### src/rtl/sd_cmd_pkg.sv
// Shared definitions for the SD command-line transmit and receive paths:
// frame geometry, CRC7 polynomial, response-latency limit and FSM encoding.
package sd_cmd_pkg;

  localparam int CMD_WIDTH = 48;
  localparam logic [6:0] CRC7_POLY = 7'h09;  // x^7 + x^3 + 1
  localparam int NCR_MAX = 64;

  // Bit positions within a 48-bit command/response frame
  localparam int START_BIT = 47;
  localparam int TX_BIT    = 46;
  localparam int END_BIT   = 0;
  // Lowest frame bit covered by the CRC (bits 47..8 are protected)
  localparam int CRC_LAST_BIT = 8;

  // State encoding
  localparam logic [2:0] ST_IDLE       = 3'd0;
  localparam logic [2:0] ST_WAIT_START = 3'd1;
  localparam logic [2:0] ST_SHIFT      = 3'd2;
  localparam logic [2:0] ST_DONE       = 3'd3;
  localparam logic [2:0] ST_TIMEOUT    = 3'd4;

  typedef enum logic [2:0] {
    S_IDLE       = ST_IDLE,
    S_WAIT_START = ST_WAIT_START,
    S_SHIFT      = ST_SHIFT,
    S_DONE       = ST_DONE,
    S_TIMEOUT    = ST_TIMEOUT
  } state_e;

  // One serial step of the CRC7 LFSR: feedback is the incoming bit XOR the MSB
  function automatic logic [6:0] crc7_step(input logic [6:0] crc, input logic bit_in);
    logic fb;
    fb = bit_in ^ crc[6];
    return {crc[5:0], 1'b0} ^ (fb ? CRC7_POLY : 7'h00);
  endfunction

endpackage

### src/rtl/crc7.sv
// Serial CRC7 generator/checker (x^7+x^3+1, init 0), one bit per enabled cycle.
// Shared by the command transmit and response receive paths.
module crc7
  import sd_cmd_pkg::*;
(
  input  logic       clk,
  input  logic       reset,
  input  logic       clear,
  input  logic       shift_en,
  input  logic       bit_in,
  output logic [6:0] crc
);

  logic [6:0] crc_q;
  logic [6:0] crc_d;

  // Next CRC value: clear wins over shifting so a new frame always starts from 0
  always_comb begin
    crc_d = crc_q;
    if (clear) begin
      crc_d = '0;
    end else if (shift_en) begin
      crc_d = crc7_step(crc_q, bit_in);
    end
  end

  // CRC register
  always_ff @(posedge clk) begin
    if (reset) begin
      crc_q <= '0;
    end else begin
      crc_q <= crc_d;
    end
  end

  assign crc = crc_q;

endmodule

### src/rtl/deserializer.sv
// SD CMD-line response receiver: waits for a start bit (bounded by the N_CR
// limit), shifts in a 48-bit response MSB-first, checks CRC7 on the fly and
// flags framing, then holds the word with `complete` until disarmed.
module deserializer
  import sd_cmd_pkg::*;
#(
  parameter int WIDTH   = CMD_WIDTH,  // only 48-bit responses are supported
  parameter int TIMEOUT = NCR_MAX
) (
  input  logic             clk,
  input  logic             reset,
  input  logic             enable,
  input  logic             in,
  output logic [WIDTH-1:0] out,
  output logic             complete,
  output logic             crc_ok,
  output logic             frame_ok,
  output logic             timeout
);

  localparam int WCW = $clog2(TIMEOUT + 1);
  localparam int BCW = $clog2(WIDTH + 1);

  state_e           state_q, state_d;
  logic [WIDTH-1:0] out_q, out_d;
  logic             complete_q, complete_d;
  logic             crc_ok_q, crc_ok_d;
  logic             frame_ok_q, frame_ok_d;
  logic             timeout_q, timeout_d;
  logic [WCW-1:0]   wait_cnt_q, wait_cnt_d;
  logic [BCW-1:0]   bit_cnt_q, bit_cnt_d;

  logic             crc_clear;
  logic             crc_shift;
  logic [6:0]       crc_val;

  // CRC feed control: cleared on arming, fed with the start bit and then with
  // frame bits 46..8 (bit counts 1..39 before the shift); CRC and end bit are not fed.
  always_comb begin
    crc_clear = enable && (state_q == S_IDLE);
    crc_shift = 1'b0;
    if (enable) begin
      if (state_q == S_WAIT_START) begin
        crc_shift = !in;
      end else if (state_q == S_SHIFT) begin
        crc_shift = (bit_cnt_q < BCW'(WIDTH - CRC_LAST_BIT));
      end
    end
  end

  crc7 u_crc7 (
    .clk      (clk),
    .reset    (reset),
    .clear    (crc_clear),
    .shift_en (crc_shift),
    .bit_in   (in),
    .crc      (crc_val)
  );

  // Next-state and datapath: dropping enable always returns to IDLE with
  // flags cleared while the last received word stays visible on `out`.
  always_comb begin
    state_d    = state_q;
    out_d      = out_q;
    complete_d = complete_q;
    crc_ok_d   = crc_ok_q;
    frame_ok_d = frame_ok_q;
    timeout_d  = timeout_q;
    wait_cnt_d = wait_cnt_q;
    bit_cnt_d  = bit_cnt_q;

    if (!enable) begin
      state_d    = S_IDLE;
      complete_d = 1'b0;
      crc_ok_d   = 1'b0;
      frame_ok_d = 1'b0;
      timeout_d  = 1'b0;
      wait_cnt_d = '0;
      bit_cnt_d  = '0;
    end else begin
      case (state_q)
        S_IDLE: begin
          state_d    = S_WAIT_START;
          complete_d = 1'b0;
          crc_ok_d   = 1'b0;
          frame_ok_d = 1'b0;
          timeout_d  = 1'b0;
          wait_cnt_d = '0;
          bit_cnt_d  = '0;
        end
        S_WAIT_START: begin
          if (!in) begin
            // Start bit: it is frame bit 47 and counts as the first bit
            out_d     = {out_q[WIDTH-2:0], in};
            bit_cnt_d = BCW'(1);
            state_d   = S_SHIFT;
          end else begin
            wait_cnt_d = wait_cnt_q + 1'b1;
            // A start bit on the last allowed edge is still accepted above
            if (wait_cnt_q == WCW'(TIMEOUT - 1)) begin
              state_d   = S_TIMEOUT;
              timeout_d = 1'b1;
            end
          end
        end
        S_SHIFT: begin
          out_d     = {out_q[WIDTH-2:0], in};
          bit_cnt_d = bit_cnt_q + 1'b1;
          if (bit_cnt_q == BCW'(WIDTH - 1)) begin
            // Last bit lands now; the CRC finished feeding 8 bits ago
            state_d    = S_DONE;
            complete_d = 1'b1;
            crc_ok_d   = (crc_val == out_d[7:1]);
            frame_ok_d = !out_d[START_BIT] && !out_d[TX_BIT] && out_d[END_BIT];
          end
        end
        S_DONE, S_TIMEOUT: begin
          // Hold results; the line is ignored until disarmed
        end
        default: begin
          state_d = S_IDLE;
        end
      endcase
    end
  end

  // State and output registers
  always_ff @(posedge clk) begin
    if (reset) begin
      state_q    <= S_IDLE;
      out_q      <= '0;
      complete_q <= 1'b0;
      crc_ok_q   <= 1'b0;
      frame_ok_q <= 1'b0;
      timeout_q  <= 1'b0;
      wait_cnt_q <= '0;
      bit_cnt_q  <= '0;
    end else begin
      state_q    <= state_d;
      out_q      <= out_d;
      complete_q <= complete_d;
      crc_ok_q   <= crc_ok_d;
      frame_ok_q <= frame_ok_d;
      timeout_q  <= timeout_d;
      wait_cnt_q <= wait_cnt_d;
      bit_cnt_q  <= bit_cnt_d;
    end
  end

  assign out      = out_q;
  assign complete = complete_q;
  assign crc_ok   = crc_ok_q;
  assign frame_ok = frame_ok_q;
  assign timeout  = timeout_q;

endmodule

### config.mk
export PLATFORM = ihp-sg13g2
export DESIGN_NAME = deserializer
export DESIGN_NICKNAME = d
export VERILOG_FILES = /design/src/rtl/sd_cmd_pkg.sv /design/src/rtl/crc7.sv /design/src/rtl/deserializer.sv
export SDC_FILE = /design/constraint.sdc
export NUM_CORES = 1
export LEC_CHECK = 0
export ABC_AREA = 0
export BUFFER_PORTS_ARGS = -buffer_cell sg13g2_buf_2
export CORE_MARGIN = 22
export CORE_UTILIZATION = 25
export CTS_BUF_LIST = sg13g2_buf_8
export CTS_CLUSTER_DIAMETER = 80
export DETAILED_ROUTE_END_ITERATION = 12
export PLACE_DENSITY = 0.47
export SYNTH_ARGS = -nofsm -noshare
export SYNTH_HDL_FRONTEND = slang
export SYNTH_SLANG_ARGS = --single-unit
### constraint.sdc
create_clock -name clk -period 1.1 [get_ports clk]
set_clock_uncertainty 0.2 [all_clocks]
set_input_delay 0.165 -clock clk [delete_from_list [all_inputs] [get_ports clk]]
set_output_delay 0.165 -clock clk [all_outputs]
set_load 0.01 [all_outputs]
==> results.toml, run 1 <==
[sta]
hold_viol = 0
max_freq_mhz = 806
fin_crit_ns = 1.24
drv_slew = 0
drv_fanout = 1
tns_ns = -6.64
max_slew_margin_pct = 91.2
tightest_slew_ns = 0.220
rsz0062_at_grt = "true"
layout_setup_ws_ns = -0.140
setup_viol_count_final = 74
fin_crit_sh_pct = 113

[critical_path]
worst_path_max_delay_cell = "dfrbpq_2"
crit_type = "register to register"
critPathCaptureType = "register"
cp_num_buf_inv = 2
start_kind = "register"
cp.depth = 6
r2r_end = "out[40]"
crit_arrival_ns = 1.15
cp_top_family = "compound AO/OA/AOI/OAI gates"
reg2reg_from = "state_q[0]"
crit_chain = "nor2b_2, a21oi_2, buf_8, buf_16, o21ai_1, a21oi_1"
max_stage_delay_ns = 0.23
startpoint = "state_q[0]"
ff2ff_path_depth = 6
crit_required_ns = 1.01
worstPathMaxFanout = 8
r2r_setup_slack_ns = -0.14
cp-endpoint = "out[40]"

[clock_network]
cts_root_buf = "buf_8"
cts_sinks = 75
cts_tree = "done"
worstSkewPairLatency_ns = 0.23
cts_buffers = 17
clk_pin_slew_ns = 0.03
clk_path_buf_depth = 2
htreeDepth = 4

[logic_synthesis]
synth-seq-cells = 75
yosys.area_share.simple_pct = 17.4
synth_cells = 388
synth_comb_area_leader = "simple AND/OR/NAND/NOR gates"
synth_compound_area_share_pct = 17.4
avgSynthCellArea_sq_um = 17.3
post_synth_num_cell_types = 32
synth_xor_area_share_pct = 4.10
netlist_area_sq_um = 6730
yosys_warnings = 1
muxShareOfSynthArea_pct = 0.270
yosysSeqAreaShare_pct = 54.6

[min_path]
hp-class = "primary input to register"

[global_routing]
grt.overflow.total = 0
grt_pass1_wl_um = 23400
antenna_found_initial = 0
grt_pass1_vias = 3643
grt_max_degree = 17
grtUsageTotal_pct = 4.85

[layout]
antenna-diode-count = 0
fillCellCount = 1722
final_nets = 645
seq_area_sq_um = 3680
instances_no_fill = 654
multi_input_area_sq_um = 2780
fin_util_pct = 37.1
layout_commonest_cell = "buf_2"
drive_gt1_share_pct = 26.9
area_delta_synth_final_pct = 46.7
layout_common_cells = "buf_2 (82), tiehi (75), dfrbpq_1 (73)"

[place]
port_buffers = 55
dpl.cell_count = 596
dp_slack_ns = -0.176
place_hpwl_um = 11400
place.gp.congestion = 0.494

[floorplanning]
taps = 0
core-area_sq_um = 26600
rows = 43
num_io_pins = 56
start_util_pct = 25.3
die_area_sq_um = 43300
die_h_um = 208
die_w_um = 208

[drt]
wl_metal2_um = 8330
detail-route-antenna-nets = 0
vias = 3524
routedWlPerCell_um = 23.2
drc = 0
dr.first_iter.drc_count = 159
firstDrtPassIters = 4
vias_per_cell = 5.39
dr_wl_metal4_um = 370
routed-wl-metal3_um = 6500
routed_wl_um = 15200

[run_status]
violations = "max-fanout violations, negative setup slack"
outcome = "finished, violations left"

[flow_run]
max_cap_violations = 0

[pwr]
power.density_nw_per_um2 = 618
ir_drop_mv = 7.53
power_mw = 6.11
leakagePower_nw = 1100
-- registers in the layout, summed over array words and instances, names as in the netlist --
signal and cells:
wait_cnt_q 7, frame_ok 1, bit_cnt_q 6, complete 1, crc_ok 1, u_crc7.crc 7
timeout 1, out 48, state_q 3
-- per-stage QoR --
stage	hold WS, ns	instance area (sq um)
after floorplan	0.0834	7340
after global placement	0.0773	8720
after detailed placement	0.0792	8730
after CTS	0.0231	9610
after global routing	0.0536	9880
final	0.0529	9880
-- how the worst min path moves through the flow --
stage / cells after the start / endpoint / startpoint
2_1_floorplan: 2 / out[0] / enable
3_3_place_gp: 2 / timeout / timeout
3_5_place_dp: 2 / timeout / timeout
4_1_cts: 4 / out[0] / enable
5_1_grt: 4 / out[0] / enable
6_report: 4 / out[0] / enable
-- cell usage after synthesis, drive strengths merged --
library cell | count | share of area (%)
or3 | 3 | 0.57
a22oi | 3 | 0.48
xnor2 | 10 | 2.2
nand4 | 5 | 0.81
mux2 | 1 | 0.27
or2 | 3 | 0.40
a21oi | 62 | 8.4
and3 | 1 | 0.19
xor2 | 9 | 1.9
nand2b | 6 | 0.89
nand3b | 8 | 1.5
nand3 | 53 | 7.1
tiehi | 1 | 0.11
or4 | 1 | 0.22
inv | 5 | 0.40
nor2 | 17 | 1.9
nand2 | 7 | 0.75
buf | 35 | 5.7
o21ai | 63 | 8.5
dfrbpq | 75 | 55
nor3 | 5 | 0.67
nor4 | 5 | 0.97
and2 | 4 | 0.54
nor2b | 6 | 0.86
-- cell type report --
class                   instances  area share (%)
clock buffers                  17            4.06
clock inverters                15           0.827
inverters                       5           0.294
multi-input cells             272            28.1
flip-flops and latches         75            37.2
tie cells                      75            5.51
repair buffers                195            24.0
-- report_power, final --
group	switching [mW]	internal (mW)
Combinational	0.209	0.224
Clock	0.806	1.17
Sequential	0.00481	3.70
-- tightest hold or removal path: stages --
cell,delay (ns)
buf_2,0.09
buf_1,0.09
nand3_1,0.05
a21oi_1,0.06
-- metal layers --
layer / vias to the layer above / track usage, % / part of all wire (%)
Metal2: 1560 / 12.3 / 55
Metal3: 75 / 7.50 / 43
Metal1: 1889 / - / -
Metal4: 0 / 0.156 / 2.4
Metal5: - / 0 / 0
-- repair_timing --
item | 4_1_cts | 5_1_grt
gates resized for setup | 34 | 32
pin swaps | 67 | 54
hold buffers | 0 | 0
setup endpoints to repair | 73 | 75
setup buffers | 21 | 12
-- kinds of logic after synthesis --
| group | after synthesis |
|---|---|
| AOI/OAI and AO/OA | 128 |
| other | 1 |
| DFF | 75 |
| muxes | 1 |
| and+or+nand+nor | 124 |
| xor gates and xnor gates | 19 |
| buffers and inverters | 40 |
(Power assumes the default switching activity.)
==> inputs of run 2 (changes only) <==
--- a/config.mk
+++ b/config.mk
@@ -12,7 +12,7 @@
 export CTS_BUF_LIST = sg13g2_buf_8
 export CTS_CLUSTER_DIAMETER = 80
 export DETAILED_ROUTE_END_ITERATION = 12
-export PLACE_DENSITY = 0.47
+export PLACE_DENSITY = 0.45
 export SYNTH_ARGS = -nofsm -noshare
 export SYNTH_HDL_FRONTEND = slang
 export SYNTH_SLANG_ARGS = --single-unit
==> constraint.sdc (replaced) <==
create_clock -name clk -period 1.4 [get_ports clk]
set_clock_uncertainty 0.2 [all_clocks]
set_input_delay 0.21 -clock clk [delete_from_list [all_inputs] [get_ports clk]]
set_output_delay 0.21 -clock clk [all_outputs]
set_load 0.01 [all_outputs]
==> run 2 against run 1 <==
The flow finishes with violations (max-fanout violations). Sequential share of layout area increased by 6.2 points. Cell area down 14%. Clock power fell by 25%. Count of clock-buffer cells in the layout unchanged. Non-clock buffer count is 82 lower. Global-route usage decreased by 0.35 points. Die area unchanged. Register-to-register slack better by 0.25 ns. Largest cell class unchanged. Critical endpoint is now wait_cnt_q[6]. Critical path type unchanged. Worst setup slack improved by 0.25 ns.
==> results.toml, run 2 (synthesis results as in run 1) <==
[global_routing]
grtUsageTotal_pct = 4.50
grt_pass1_vias = 3384
grt.overflow.total = 0
grt_max_degree = 17
grt_pass1_wl_um = 21900
antenna_found_initial = 0

[drt]
routed-wl-metal3_um = 6520
dr.first_iter.drc_count = 92
vias = 3154
detail-route-antenna-nets = 0
vias_per_cell = 5.61
firstDrtPassIters = 4
wl_metal2_um = 7030
routedWlPerCell_um = 24.4
routed_wl_um = 13700
drc = 0
dr_wl_metal4_um = 192

[floorplanning]
die_h_um = 208
rows = 43
taps = 0
die_w_um = 208
core-area_sq_um = 26600
start_util_pct = 25.3
num_io_pins = 56
die_area_sq_um = 43300

[layout]
layout_common_cells = "tiehi (75), dfrbpq_1 (74), buf_2 (66)"
area_delta_synth_final_pct = 25.6
layout_commonest_cell = "tiehi"
antenna-diode-count = 0
drive_gt1_share_pct = 18.3
largest_reg_flops = 48
final_nets = 563

[critical_path]
worstPathMaxFanout = 8
critPathCaptureType = "register"
crit_type = "register to register"
crit_required_ns = 1.31
start_kind = "register"
crit_arrival_ns = 1.20

[flow_run]
max_cap_violations = 0

[sta]
hold_viol = 0
setup_viol_count_final = 0
tns_ns = 0
max_freq_mhz = 773
fin_worst_hold_slack_ns = 0.0478
fin_crit_ns = 1.29
layout_setup_ws_ns = 0.107
tightest_slew_ns = 0.281
drv_fanout = 1
max_slew_margin_pct = 88.8
drv_slew = 0
fin_crit_sh_pct = 92.4

[clock_network]
holdBufCountCts = 0
cts_sinks = 75
cts_buffers = 17
cts_root_buf = "buf_8"
worstSkewPairLatency_ns = 0.23
clk_pin_slew_ns = 0.03
clk_path_buf_depth = 2
htreeDepth = 4
cts_tree = "done"

[place]
place_hpwl_um = 10600
place.gp.congestion = 0.504
port_buffers = 55
dp_slack_ns = 0.0152

[pwr]
leakagePower_nw = 1160
power.density_nw_per_um2 = 544
ir_drop_mv = 10.4

[min_path]
hp-class = "primary input to register"

[run_status]
violations = "max-fanout violations"
outcome = "finished, violations left"
-- run 2: changes by cell type in the layout (fill, tap and decap cells not counted), sizes merged --
cell,previous run,this run
buf,212,130
inv,20,10
-- run 2: per-layer routing --
metal   part of all wire (%)  global-route usage [%]  vias up
Metal5                     0                       0        -
Metal4                   1.4                       0        0
Metal3                    47                    7.92       38
Metal2                    51                    10.3     1402
Metal1                     -                       -     1714
-- run 2: metrics by stage --
stage / cell area [sq um] / utilization (%) / total power [mW] / cells
CTS: 8440 / 31.7 / 4.65 / 561
global placement: 8010 / 30.1 / 3.15 / 539
global route: 8450 / 31.8 / 4.76 / 562
detailed placement: 8010 / 30.1 / 3.15 / 539
finish: 8450 / 31.8 / 4.60 / 562
floorplan: 7270 / - / 3.08 / 462
-- run 2: critical path: stages, from the launching register on --
cell      delay, ns
dfrbpq_2       0.22
nor2b_2        0.12
buf_1          0.07
buf_1          0.10
nor4_1         0.26
xnor2_1        0.15
nor2_1         0.05
-- run 2: cell type report --
class / instances / area (sq um)
inverter: 5 / 27.2
timing repair buffer: 113 / 1130
clock buffer: 17 / 401
sequential: 75 / 3680
clock inverter: 5 / 27.2
fill: 1806 / 18200
multi-input combinational: 272 / 2640
tie: 75 / 544
-- run 2: final timing paths --
kind,start,end,slack (ns),depth (start not counted)
hold reg to reg,timeout,timeout,0.08,2
setup reg to reg,state_q[0],wait_cnt_q[6],0.11,6
setup / recovery,state_q[0],wait_cnt_q[6],0.11,6
hold / removal,enable,out[0],0.05,3
-- run 2: report_power, final --
part	internal, mW	total, mW	switching, mW
Sequential	2.91	2.91	0.00471
Clock	0.893	1.47	0.579
Combinational	0.0769	0.214	0.137
-- run 2: timing repair --
| item | 4_1_cts | 5_1_grt |
|---|---|---|
| setup buffers | 0 | 1 |
| hold endpoints to repair | 0 | 0 |
| endpoints found under the setup margin | 0 | 28 |
| resized for setup | 0 | 4 |
==> inputs of run 3 (changes only) <==
--- a/config.mk
+++ b/config.mk
@@ -12,7 +12,6 @@
 export CTS_BUF_LIST = sg13g2_buf_8
 export CTS_CLUSTER_DIAMETER = 80
 export DETAILED_ROUTE_END_ITERATION = 12
-export PLACE_DENSITY = 0.45
 export SYNTH_ARGS = -nofsm -noshare
 export SYNTH_HDL_FRONTEND = slang
 export SYNTH_SLANG_ARGS = --single-unit
==> run 3 against run 2 <==
The run still ends with max-fanout violations unresolved. Flip-flop and latch count did not move. Combinational power down 5%. Critical path depth fell by 2. Cell area decreased by 0.45%. Worst hold slack worse by 0.0064 ns. Critical path type unchanged. Critical endpoint is now crc_ok. Largest power group unchanged.
==> results.toml, run 3 (synthesis results as in run 1) <==
[pwr]
power_mw = 4.59
clockPowerShare_pct = 32.1
leakagePower_nw = 1160
p_sw_mw = 0.717
seqPwrFrac_pct = 63.5
power_switching_share_pct = 15.6
p_comb_share_pct = 4.4
power.density_nw_per_um2 = 545
p_int_mw = 3.87
ir_drop_mv = 9.52

[drt]
firstDrtPassIters = 4
vias_per_cell = 5.58
routed-wl-metal3_um = 6210
dr_wl_metal4_um = 85
dr.first_iter.drc_count = 193
wl_metal2_um = 7310
routedWlPerCell_um = 24.1
drc = 0
routed_wl_um = 13600
detail-route-antenna-nets = 0
vias = 3154

[clock_network]
cts_buffers = 17
cts_tree = "done"
cts_root_buf = "buf_8"
clk_path_buf_depth = 2
cts_sinks = 75
worstSkewPairLatency_ns = 0.23
htreeDepth = 4
clk_pin_slew_ns = 0.03

[sta]
fin_crit_sh_pct = 93.1
drv_fanout = 1
tns_ns = 0
rsz0062_at_grt = "false"
hold_viol = 0
max_freq_mhz = 768
tightest_slew_ns = 0.282
drv_slew = 0
max_slew_margin_pct = 88.8
setup_viol_count_final = 0
fin_crit_ns = 1.30

[run_status]
violations = "max-fanout violations"
outcome = "finished, violations left"

[layout]
area_delta_synth_final_pct = 25.0
largest_reg_flops = 48
layout_common_cells = "tiehi (75), dfrbpq_1 (74), buf_2 (66)"
antenna-diode-count = 0
final_nets = 566
fillCellCount = 1807
instances_no_fill = 565
layout_commonest_cell = "tiehi"
drive_gt1_share_pct = 17.7

[critical_path]
max_stage_delay_ns = 0.23
crit_type = "register to register"
start_kind = "register"
crit_required_ns = 1.31
critPathCaptureType = "register"
cp_top_family = "simple AND/OR/NAND/NOR gates"
worst_path_max_delay_cell = "or4_1"
crit_chain = "nand2b_1, or4_1, nor4_1, mux2_1"
crit_arrival_ns = 1.21
worstPathMaxFanout = 7
cp_num_buf_inv = 0

[floorplanning]
die_area_sq_um = 43300
num_io_pins = 56
core-area_sq_um = 26600
die_h_um = 208
taps = 0
start_util_pct = 25.3
die_w_um = 208
rows = 43

[min_path]
hp-class = "primary input to register"

[flow_run]
max_cap_violations = 0

[global_routing]
grt.overflow.total = 0
grt_max_degree = 17
grt_pass1_wl_um = 21200
antenna_found_initial = 0
grt_pass1_vias = 3292
grtUsageTotal_pct = 4.37

[place]
place.gp.congestion = 0.511
place_hpwl_um = 10600
port_buffers = 55
dpl.cell_count = 541
## run 3: area by class of cell
cell class,count,area [sq um],area share [%]
tie cells,75,544,6.47
repair buffers,116,1100,13.0
multi-input cells,272,2640,31.4
flip-flops and latches,75,3680,43.7
inverters,5,27.2,0.323
clock buffers,17,401,4.76
clock inverters,5,27.2,0.323
## run 3: timing repair
| item | in CTS | in global routing |
|---|---|---|
| gates resized for setup | 0 | 3 |
| hold buffers | 1 | 0 |
| setup buffers | 0 | 1 |
| endpoints found under the hold margin | 1 | 0 |
| setup endpoints to repair | 0 | 19 |
## run 3: stage by stage
step / instance area [sq um] / worst slack, ns / hold slack [ns] / utilization (%)
final: 8420 / 0.0972 / 0.0413 / 31.6
after global routing: 8420 / 0.0373 / 0.0207 / 31.6
after CTS: 8400 / 0.0500 / 0.0319 / 31.6
after detailed placement: 7950 / 0.0165 / 0.0741 / 29.9
after global placement: 7950 / 0.0412 / 0.0711 / 29.9
after floorplan: 7270 / 0.207 / 0.0869 / -
## run 3: final timing paths
check                                 from  endpoint  slack, ns  cells past startpoint
worst max-delay path            state_q[0]    crc_ok        0.1                      4
worst min-delay path                enable    out[0]       0.04                      3
worst max register to register  state_q[0]    crc_ok        0.1                      4
worst min register to register     timeout   timeout       0.08                      2
## run 3: layer usage
metal | GRT usage [%] | up-vias | share of wire, %
Metal4 | 0 | 0 | 0.62
Metal5 | 0 | - | 0
Metal3 | 7.24 | 18 | 46
Metal2 | 10.6 | 1428 | 54
Metal1 | - | 1708 | -
## run 3: power groups by stage
stage / clock [mW] / sequential, mW / combinational (mW)
final: 1.47 / 2.91 / 0.203
after global routing: 1.59 / 2.91 / 0.226
after CTS: 1.50 / 2.91 / 0.200
after detailed placement: 0 / 2.94 / 0.197
after global placement: 0 / 2.94 / 0.198
after floorplan: 0 / 2.94 / 0.140
## run 3: tightest hold or removal path: stages
cell and delay (ns):
buf_2 0.09, nand3_1 0.07, a21oi_1 0.06
